### config.mk
export PLATFORM = asap7
export DESIGN_NAME = clk_div_prog
export DESIGN_NICKNAME = d
export VERILOG_FILES = /design/src/rtl/clk_div_pkg.sv /design/src/rtl/clk_div_chan.sv /design/src/rtl/clk_div_prog.sv
export SDC_FILE = /design/constraint.sdc
export NUM_CORES = 1
export LEC_CHECK = 0
export ABC_AREA = 1
export BUFFER_PORTS_ARGS = -buffer_cell BUFx4_ASAP7_75t_R
export CORE_ASPECT_RATIO = 1.25
export CORE_MARGIN = 1.2
export CORE_UTILIZATION = 45
export CORNER = TC
export CTS_BUF_LIST = BUFx16f_ASAP7_75t_R
export DETAILED_ROUTE_END_ITERATION = 8
export HOLD_SLACK_MARGIN = 15.0
export SYNTH_ARGS = -nofsm -noshare
export SYNTH_HDL_FRONTEND = slang
export SYNTH_SLANG_ARGS = --single-unit
### constraint.sdc
# times in ps, capacitances in fF
create_clock -name old_clock -period 2290 [get_ports old_clock]
set_input_delay 458 -clock old_clock [delete_from_list [all_inputs] [get_ports old_clock]]
set_output_delay 458 -clock old_clock [all_outputs]
set_load 5 [all_outputs]
### src/rtl/clk_div_pkg.sv
// Shared constants and configuration clamping for the programmable clock divider.
package clk_div_pkg;

  localparam int DIV_WIDTH   = 16;
  localparam int DIV_DEFAULT = 4;

  typedef struct packed {
    logic [31:0] div_eff;
    logic [31:0] high_eff;
  } clamp_t;

  // Divisor is floored at 2 and high-time kept inside 1..div-1 so every enabled channel toggles.
  function automatic clamp_t clamp_cfg(input logic [31:0] div, input logic [31:0] high);
    clamp_t r;
    r.div_eff = (div < 32'd2) ? 32'd2 : div;
    if (high == 32'd0)
      r.high_eff = 32'd1;
    else if (high >= r.div_eff)
      r.high_eff = r.div_eff - 32'd1;
    else
      r.high_eff = high;
    return r;
  endfunction

endpackage

### src/rtl/clk_div_chan.sv
// One divider channel: period counter, active/pending config and registered outputs.
module clk_div_chan
  import clk_div_pkg::*;
#(
  parameter int WIDTH       = DIV_WIDTH,
  parameter int DEFAULT_DIV = DIV_DEFAULT
) (
  input  logic             old_clock,
  input  logic             reset,
  input  logic             en,
  input  logic             sync,
  input  logic             load,
  input  logic [WIDTH-1:0] div_in,
  input  logic [WIDTH-1:0] high_in,
  output logic             new_clock,
  output logic             tick,
  output logic             pending
);

  logic [WIDTH-1:0] cnt;
  logic [WIDTH-1:0] div_act;
  logic [WIDTH-1:0] high_act;
  logic [WIDTH-1:0] div_pend;
  logic [WIDTH-1:0] high_pend;
  logic             last;
  logic             wrap;
  logic             apply;
  clamp_t           eff;
  logic [WIDTH-1:0] div_eff;
  logic [WIDTH-1:0] high_eff;

  assign last     = (cnt == div_act - WIDTH'(1));
  // Sync truncates the period without counting as a wrap, so it never applies config.
  assign wrap     = en && !sync && last;
  assign apply    = pending && (!en || wrap);
  assign eff      = clamp_cfg(32'(div_pend), 32'(high_pend));
  assign div_eff  = WIDTH'(eff.div_eff);
  assign high_eff = WIDTH'(eff.high_eff);

  always_ff @(posedge old_clock or posedge reset) begin
    if (reset) begin
      cnt       <= '0;
      div_act   <= WIDTH'(DEFAULT_DIV);
      high_act  <= WIDTH'(DEFAULT_DIV / 2);
      div_pend  <= '0;
      high_pend <= '0;
      pending   <= 1'b0;
      new_clock <= 1'b0;
      tick      <= 1'b0;
    end else begin
      new_clock <= en && (cnt < high_act);
      tick      <= en && last;

      if (!en || sync || last)
        cnt <= '0;
      else
        cnt <= cnt + WIDTH'(1);

      if (apply) begin
        div_act  <= div_eff;
        high_act <= high_eff;
      end

      // A load on the apply cycle is captured after the old pending values move out.
      if (load) begin
        div_pend  <= div_in;
        high_pend <= high_in;
        pending   <= 1'b1;
      end else if (apply) begin
        pending   <= 1'b0;
      end
    end
  end

endmodule

### src/rtl/clk_div_prog.sv
// Multi-channel programmable clock divider: one clk_div_chan per channel sharing sync.
module clk_div_prog
  import clk_div_pkg::*;
#(
  parameter int CHANNELS    = 2,
  parameter int WIDTH       = DIV_WIDTH,
  parameter int DEFAULT_DIV = DIV_DEFAULT
) (
  input  logic                      old_clock,
  input  logic                      reset,
  input  logic [CHANNELS-1:0]       en,
  input  logic                      sync,
  input  logic [CHANNELS-1:0]       load,
  input  logic [CHANNELS*WIDTH-1:0] div_in,
  input  logic [CHANNELS*WIDTH-1:0] high_in,
  output logic [CHANNELS-1:0]       new_clock,
  output logic [CHANNELS-1:0]       tick,
  output logic [CHANNELS-1:0]       pending
);

  for (genvar k = 0; k < CHANNELS; k++) begin : g_chan
    clk_div_chan #(
      .WIDTH       (WIDTH),
      .DEFAULT_DIV (DEFAULT_DIV)
    ) u_chan (
      .old_clock (old_clock),
      .reset     (reset),
      .en        (en[k]),
      .sync      (sync),
      .load      (load[k]),
      .div_in    (div_in[k*WIDTH +: WIDTH]),
      .high_in   (high_in[k*WIDTH +: WIDTH]),
      .new_clock (new_clock[k]),
      .tick      (tick[k]),
      .pending   (pending[k])
    );
  end

endmodule

==> flow_metrics.tcl, run 1 <==
set metrics [dict create \
    slew_violations 0 \
    grt-ovfl-total 0 \
    final_common_cell "INVx1" \
    area_growth_pct 12.0 \
    routedWlPerCell_um 1.78 \
    skew_ps 6.72 \
    synthDistinctLibCells 39 \
    die_x_um 20.1 \
    fp.coreArea_um2 386 \
    first_pass_iters 3 \
    rr_worst_depth 12 \
    synth_seq_cells 166 \
    clock_latency_ps 63 \
    multi_input_area_um2 99.4 \
    wl_mm 3.04 \
    slew_headroom_pct 26.5 \
    grt_pass1_wl_mm 5.07 \
    crit_fanout 34 \
    min_period_ps 774 \
    post_synth.cell_area_avg_um2 0.132 \
    row_count 81 \
    leakagePower_nw 129 \
    start_util_pct 45.8 \
    fillCellCount 2098 \
    p_total_mw 0.279 \
    mostFrequentLayoutCells "INVx1 (203), DFFASRHQNx1 (166), TIEHIx1 (166)" \
    detail_route.iter0.violations 196 \
    cts_htree_levels 4 \
    cts_resized 0 \
    nets 1603 \
    postSynthCellCount 1336 \
    drtAntennaViolNets 0 \
    cp_data_arrival_time_ps 825 \
    ys_seq_area_share_pct 35.5 \
    async_flop_share_pct 100 \
    synth-main-ff-cell "DFFASRHQNx1" \
    status "completed" \
    required_ps 2341 \
    power.density_nw_per_um2 1410 \
    cpMaxStageDelayCell "INVx2" \
    grt_max_degree 102 \
    yosysTopAreaCell "DFFASRHQNx1" \
    placed_area_um2 192 \
    tightest_slew_ps 235 \
    regArea_um2 62.9 \
    rsz0062_at_grt "no" \
    cts_tree "built" \
    die_area_um2 495 \
    dieHeight_um 24.6 \
    yosysWarnings 1 \
    clock_sinks 166 \
    fin_util_pct 51.3 \
    whs_path_depth 1 \
    num_io_pins 77 \
    numPortBuffers 76 \
    syn_area_um2 177 \
    hold_violations 0 \
    period_share_pct 33.8 \
    finalSetupViolCount 0 \
    drc 0 \
    synth.top_cell.area_share_pct 35.5 \
    crit_type "input port to flip-flop" \
    gp_congestion 0.546 \
    cp_cell_sequence "BUFx4 > INVx1 > OA21x2 > INVx2 > OAI21x1 > NAND2x1" \
    fmax_ghz 1.29 \
    clock_path_buffers 2 \
    post-dp-hpwl_mm 2.33 \
    holdBufCountCts 0 \
    maxCapViolCount 0 \
    placed_cells 1675 \
    synth_top_cells_by_area "DFFASRHQNx1 (36%), OAI21x1 (8.7%), NOR2x1 (7.8%)" \
    drive_above_1_share_pct 20.7 \
    fin_area_um2 198 \
    grt_pass1_vias 10300 \
    dr_total_vias 11000 \
    clkTransAtPathRegs_ps 13 \
    end_kind "flip-flop" \
    numCtsBuffers 17 \
    postCtsSetupRepairBufs 0 \
    vias_per_cell 6.47 \
    critPathLaunchType "input port" \
    n_antenna_cell 0 \
    instances_no_fill 1707 \
    peakVddDrop_mv 0.814 \
    hold_class "flip-flop to flip-flop" \
    clockRootBuffer "BUFx16f" \
    cpPeakStageDelay_ps 132 \
    setup_tns_ps 0 \
    grt_use_total_pct 7.73 \
]
## sequential cells by signal (all words and copies together), names as in the netlist
| name | cells |
|---|---|
| g_chan.u_chan.pending | 2 |
| g_chan.u_chan.high_act | 32 |
| g_chan.u_chan.high_pend | 32 |
| g_chan.u_chan.cnt | 32 |
| g_chan.u_chan.new_clock | 2 |
| g_chan.u_chan.tick | 2 |
| g_chan.u_chan.div_pend | 32 |
| g_chan.u_chan.div_act | 32 |
## cells by family after synthesis
| group | share of synthesized area [%] |
|---|---|
| AOI/OAI and AO/OA | 19.3 |
| buffers and inverters | 8.25 |
| xor gates and xnor gates | 8.80 |
| DFF | 35.5 |
| adders and majority gates | 0.371 |
| and+or+nand+nor | 27.7 |
| other | 0.0247 |
## stage by stage
step / setup slack (ps) / hold WS, ps
after floorplan: 1196 / 54.8
after global placement: 1467 / 57.5
after detailed placement: 1465 / 58.9
after CTS: 1527 / 58.7
after global routing: 1506 / 61.5
final: 1516 / 58.8
## cell type report
type                       count  share of cell area [%]
clock buffer                  17                    2.75
clock inverter                15                   0.574
inverter                     207                    4.63
multi-input combinational    894                    50.1
sequential                   166                    31.7
tap                          162                    2.38
tie                          166                    3.66
timing repair buffer          80                    4.12
## worst max-delay path: cells and delay by family
family | cells | cell delay, ps
compound gates | 2 | 145
buf+inv | 3 | 177
simple gates | 1 | 13
## where the power goes
part           total (mW)  leakage, nW  switching [mW]  internal, mW
Clock              0.0912         9.92          0.0381        0.0531
Sequential         0.0919         27.4          0.0133        0.0786
Combinational      0.0959         91.6          0.0547        0.0411
## metal layers
layer	vias up	GRT usage [%]	wire length (µm)
M3	298	13.8	1360
M2	6249	20.4	1450
M1	4472	-	-
M4	29	2.05	179
M5	0	2.00	52
M6	0	0	0
M7	-	0	0
## cell usage after synthesis, types with 18 or more instances
master,count
AO21x1,92
NOR3x1,18
AND2x2,51
AOI21x1,36
INVx1,204
OAI21x1,132
NOR2x1,157
AND3x1,26
DFFASRHQNx1,166
OA21x2,26
BUFx2,49
XOR2x2,80
NAND3x1,62
NAND2x1,119
## final timing paths
path | from | endpoint | slack [ps]
worst max-delay path | sync | g_chan[1].u_chan.div_act[1] | 1516
worst min-delay path | g_chan[0].u_chan.pending | g_chan[0].u_chan.pending | 59
worst max register to register | g_chan[1].u_chan.div_act[0] | g_chan[1].u_chan.cnt[2] | 1772
worst min register to register | g_chan[0].u_chan.pending | g_chan[0].u_chan.pending | 59
max in group asynchronous | reset | g_chan[0].u_chan.high_act[1] | 1652
min in group asynchronous | reset | g_chan[0].u_chan.div_pend[12] | 435
(Power assumes the default switching activity.)
==> inputs of run 2 (changes only) <==
- clock period: 2290 -> 770 ps (I/O delays scaled with it)
==> run 2 against run 1 <==
Net effect: via count hardly changed; clock skew is 2.1 ps higher; combinational power grew to 3.0 times the previous value; sequential share of layout area hardly changed; clock power grew to 3.0 times the previous value; flip-flop and latch count stayed put; non-clock buffer count is 2 higher; critical endpoint is now g_chan[1].u_chan.high_act[0]; largest cell class unchanged; highest routed layer unchanged.
==> flow_metrics.tcl, run 2 (synthesis results as in run 1) <==
set metrics [dict create \
    fin_area_um2 198 \
    cts_resized 0 \
    grt_pass1_vias 10200 \
    final_common_cell "INVx1" \
    gp_congestion 0.558 \
    tightest_slew_ps 232 \
    start_util_pct 45.8 \
    maxCapViolCount 0 \
    nets 1605 \
    min_period_ps 512 \
    slew_violations 0 \
    skew_ps 8.78 \
    grt_use_total_pct 7.70 \
    first_pass_iters 3 \
    drtAntennaViolNets 0 \
    cts_htree_levels 4 \
    wl_m4_um 179 \
    reg2reg_slack_ps 258 \
    required_ps 810 \
    grt_pass1_wl_mm 5.05 \
    crit_type "flip-flop to flip-flop" \
    cts_tree "built" \
    grt-ovfl-total 0 \
    finalHoldWorstSlack_ps 57.1 \
    instances_no_fill 1708 \
    wl_m2_mm 1.44 \
    hold_class "flip-flop to flip-flop" \
    slew_headroom_pct 27.6 \
    power.density_nw_per_um2 4180 \
    fin_util_pct 51.4 \
    die_area_um2 495 \
    fillCellCount 2094 \
    placed_cells 1677 \
    n_antenna_cell 0 \
    clock_latency_ps 64 \
    die_x_um 20.1 \
    critPathLaunchType "flip-flop" \
    drc 0 \
    numPortBuffers 76 \
    crit_fanout 12 \
    period_share_pct 66.4 \
    area_growth_pct 12.1 \
    numCtsBuffers 17 \
    holdBufCountCts 0 \
    postCtsSetupRepairBufs 0 \
    m3_length_mm 1.38 \
    clkTransAtPathRegs_ps 14 \
    dr_total_vias 11000 \
    hold_violations 0 \
    drive_above_1_share_pct 20.8 \
    fin_ws_ps 258 \
    vias_per_cell 6.47 \
    p_total_mw 0.830 \
    routedWlPerCell_um 1.78 \
    num_io_pins 77 \
    peakVddDrop_mv 2.62 \
    preCtsSetupSlack_ps 254 \
    finalSetupViolCount 0 \
    clockRootBuffer "BUFx16f" \
    wl_mm 3.04 \
    setup_tns_ps 0 \
    mostFrequentLayoutCells "INVx1 (202), DFFASRHQNx1 (166), TIEHIx1 (166)" \
    fp.coreArea_um2 386 \
    detail_route.iter0.violations 224 \
    end_kind "flip-flop" \
    clock_sinks 166 \
    dieHeight_um 24.6 \
    rsz0062_at_grt "no" \
    leakagePower_nw 129 \
    post-dp-hpwl_mm 2.37 \
    placed_area_um2 192 \
    cp_data_arrival_time_ps 552 \
    fmax_ghz 1.95 \
    status "completed" \
    clock_path_buffers 2 \
    row_count 81 \
    grt_max_degree 71 \
]
[run 2: path summary, 6_finish.rpt]
check,startpoint,endpoint,cells past startpoint
min,g_chan[0].u_chan.pending,g_chan[0].u_chan.pending,1
max in group asynchronous,reset,g_chan[0].u_chan.div_act[2],3
min in group asynchronous,reset,g_chan[1].u_chan.div_pend[12],2
max reg2reg,g_chan[1].u_chan.div_pend[15],g_chan[1].u_chan.high_act[0],11
min reg2reg,g_chan[0].u_chan.pending,g_chan[0].u_chan.pending,1
max,g_chan[1].u_chan.div_pend[15],g_chan[1].u_chan.high_act[0],11
[run 2: final cells by class]
class / instances / area (µm²) / share of cell area, %
Timing Repair Buffer: 82 / 8.34 / 4.20
Clock inverter: 14 / 1.11 / 0.558
Clock buffer: 17 / 5.45 / 2.75
Tap cell: 162 / 4.72 / 2.38
Tie cell: 166 / 7.26 / 3.66
Multi-Input combinational cell: 894 / 99.4 / 50.1
Sequential cell: 166 / 62.9 / 31.7
Inverter: 207 / 9.19 / 4.63
[run 2: where the power goes]
part           internal [mW]  switching (mW)
Combinational          0.122           0.162
Sequential             0.234          0.0390
Clock                  0.158           0.114
Total                  0.514           0.316
[run 2: routing by layer]
layer / part of all wire, % / track usage [%] / vias to the layer above
M6: 0 / 0 / 0
M1: - / - / 4474
M2: 47 / 20.4 / 6232
M5: 1.4 / 1.66 / 0
M4: 5.9 / 2.08 / 32
M7: 0 / 0 / -
M3: 45 / 13.9 / 309
[run 2: worst max-delay path: stages (launching register included)]
cell and delay [ps]:
DFFASRHQNx1 82, INVx1 32, NAND2x1 19, NAND3x1 27, NOR3x1 24, AOI21x1 66
OAI21x1 69, INVx1 92, NAND2x1 21, NAND2x1 22, NAND3x1 12, NAND2x1 15
==> inputs of run 3 (changes only) <==
- clock period: 770 -> 480 ps (I/O delays scaled with it)
==> run 3 against run 2 <==
Net effect: routed wire length increased by 2.5%; cell area increased by 1.5%; via count grew 1.2%; worst hold slack improved by 0.35 ps; clock skew fell by 0.74 ps; sequential power grew 57%; register-to-register slack got worse by 220 ps; critical endpoint is now g_chan[0].u_chan.cnt[15]; largest power group unchanged.
==> flow_metrics.tcl, run 3 (synthesis results as in run 1) <==
set metrics [dict create \
    hold_class "flip-flop to flip-flop" \
    maxCapViolCount 0 \
    final_common_cell "INVx1" \
    cp_cell_sequence "NAND2x2 > NOR2x2 > NAND2x2 > INVx2 > NAND2x2 > INVx2 > NAND2x2 > NOR2x1 > XOR2x2 > XOR2x2 > NOR2x2 > AOI21x1 > NAND2x2 > NOR2x1" \
    slew_violations 0 \
    peakVddDrop_mv 4.53 \
    critPathLaunchType "flip-flop" \
    fin_area_um2 201 \
    p_total_mw 1.35 \
    numPortBuffers 76 \
    start_util_pct 45.8 \
    skew_ps 8.04 \
    reg2reg_slack_ps 37 \
    clock_sinks 166 \
    clockRootBuffer "BUFx16f" \
    m3_length_mm 1.44 \
    fmax_ghz 2.26 \
    die_x_um 20.1 \
    wl_mm 3.12 \
    wl_m2_mm 1.43 \
    cts_htree_levels 4 \
    grt_pass1_vias 10200 \
    hold_violations 0 \
    routedWlPerCell_um 1.79 \
    cpMaxStageDelayCell "DFFASRHQNx1" \
    cpPeakStageDelay_ps 74 \
    whs_path_depth 1 \
    placed_area_um2 195 \
    first_pass_iters 4 \
    n_antenna_cell 0 \
    power.density_nw_per_um2 6690 \
    row_count 81 \
    required_ps 528 \
    fin_util_pct 52.2 \
    status "completed" \
    grt_use_total_pct 7.76 \
    rr_worst_depth 14 \
    cp_data_arrival_time_ps 491 \
    crit_buf_inv 2 \
    cts_tree "built" \
    cpLargestDelayFamily "simple AND/OR/NAND/NOR gates" \
    r2r_end "g_chan[0].u_chan.cnt[15]" \
    grt_pass1_wl_mm 5.08 \
    num_io_pins 77 \
    gp_congestion 0.557 \
    finalHoldWorstSlack_ps 57.4 \
    cts_resized 0 \
    grt_max_degree 66 \
    holdBufCountCts 0 \
    cpMostUsedCell "NAND2x2" \
    rsz0062_at_grt "no" \
    finalSetupViolCount 0 \
    dr_total_vias 11200 \
    detail_route.iter0.violations 224 \
    vias_per_cell 6.44 \
    mostFrequentLayoutCells "INVx1 (203), DFFASRHQNx1 (166), TIEHIx1 (166)" \
    numCtsBuffers 17 \
    post-dp-hpwl_mm 2.43 \
    min-delay-start "g_chan[0].u_chan.pending" \
    die_area_um2 495 \
    crit_type "flip-flop to flip-flop" \
    placed_cells 1705 \
    slew_headroom_pct 36.3 \
    dieHeight_um 24.6 \
    min_period_ps 443 \
    nets 1633 \
    end_kind "flip-flop" \
    clkTransAtPathRegs_ps 13 \
    postCtsSetupRepairBufs 0 \
    reg2reg_from "g_chan[0].u_chan.div_act[1]" \
    drive_above_1_share_pct 22.2 \
    wl_m4_um 203 \
    fin_ws_ps 37.4 \
    instances_no_fill 1737 \
    clock_latency_ps 64 \
    tightest_slew_ps 204 \
    period_share_pct 92.2 \
    drtAntennaViolNets 0 \
    preCtsSetupSlack_ps 39.5 \
    setup_tns_ps 0 \
    grt-ovfl-total 0 \
    clock_path_buffers 2 \
    drc 0 \
    leakagePower_nw 133 \
    area_growth_pct 13.8 \
    fp.coreArea_um2 386 \
    min_to "g_chan[0].u_chan.pending" \
    crit_fanout 16 \
    dr.max_layer_used "M5" \
]
run 3: cell types whose count changed in the layout (fill, tap and decap cells not counted), moves of 2 or more:
| cell | previous run | this run |
|---|---|---|
| INVx3 | 2 | 6 |
| INVx4 | 4 | 2 |
| BUFx3 | 5 | 28 |
| BUFx6f | 1 | 5 |
| INVx2 | 9 | 7 |
run 3: how the worst max path moves through the flow:
stage                                            from                            to  slack, ps  cells after the start
after floorplan           g_chan[0].u_chan.div_act[1]      g_chan[0].u_chan.cnt[10]         57                     15
after CTS                 g_chan[0].u_chan.div_act[1]      g_chan[0].u_chan.cnt[15]         35                     14
final                     g_chan[0].u_chan.div_act[1]      g_chan[0].u_chan.cnt[15]         37                     14
after global placement    g_chan[0].u_chan.div_act[1]      g_chan[0].u_chan.pending         40                     15
after global routing      g_chan[0].u_chan.div_act[1]  g_chan[0].u_chan.high_act[2]         18                     16
after detailed placement  g_chan[1].u_chan.div_act[2]  g_chan[1].u_chan.high_act[0]         40                     15
run 3: worst reg2reg max path, stage delays in order (launching register included):
cell and delay [ps]:
DFFASRHQNx1 74, NAND2x2 27, NOR2x2 21, NAND2x2 24, INVx2 17, NAND2x2 17
INVx2 13, NAND2x2 18, NOR2x1 14, XOR2x2 35, XOR2x2 29, NOR2x2 14
AOI21x1 20, NAND2x2 67, NOR2x1 38
run 3: cell type report:
type / instances / area [µm²]
clock buffer: 17 / 5.45
inverter: 207 / 9.19
tie: 166 / 7.26
fill: 2101 / 185
tap: 162 / 4.72
clock inverter: 15 / 1.14
sequential: 166 / 62.9
timing repair buffer: 110 / 11.4
multi-input combinational: 894 / 99.4
run 3: power breakdown:
group          switching (mW)  internal (mW)  leakage [nW]
Combinational           0.274          0.207          95.8
Clock                   0.183          0.254          9.92
Sequential             0.0543          0.375          27.4
run 3: layer usage:
metal | vias to the layer above | track usage (%)
M2 | 6264 | 20.2
M5 | 0 | 1.50
M1 | 4532 | -
M6 | 0 | 0
M7 | - | 0
M4 | 30 | 2.15
M3 | 353 | 14.4
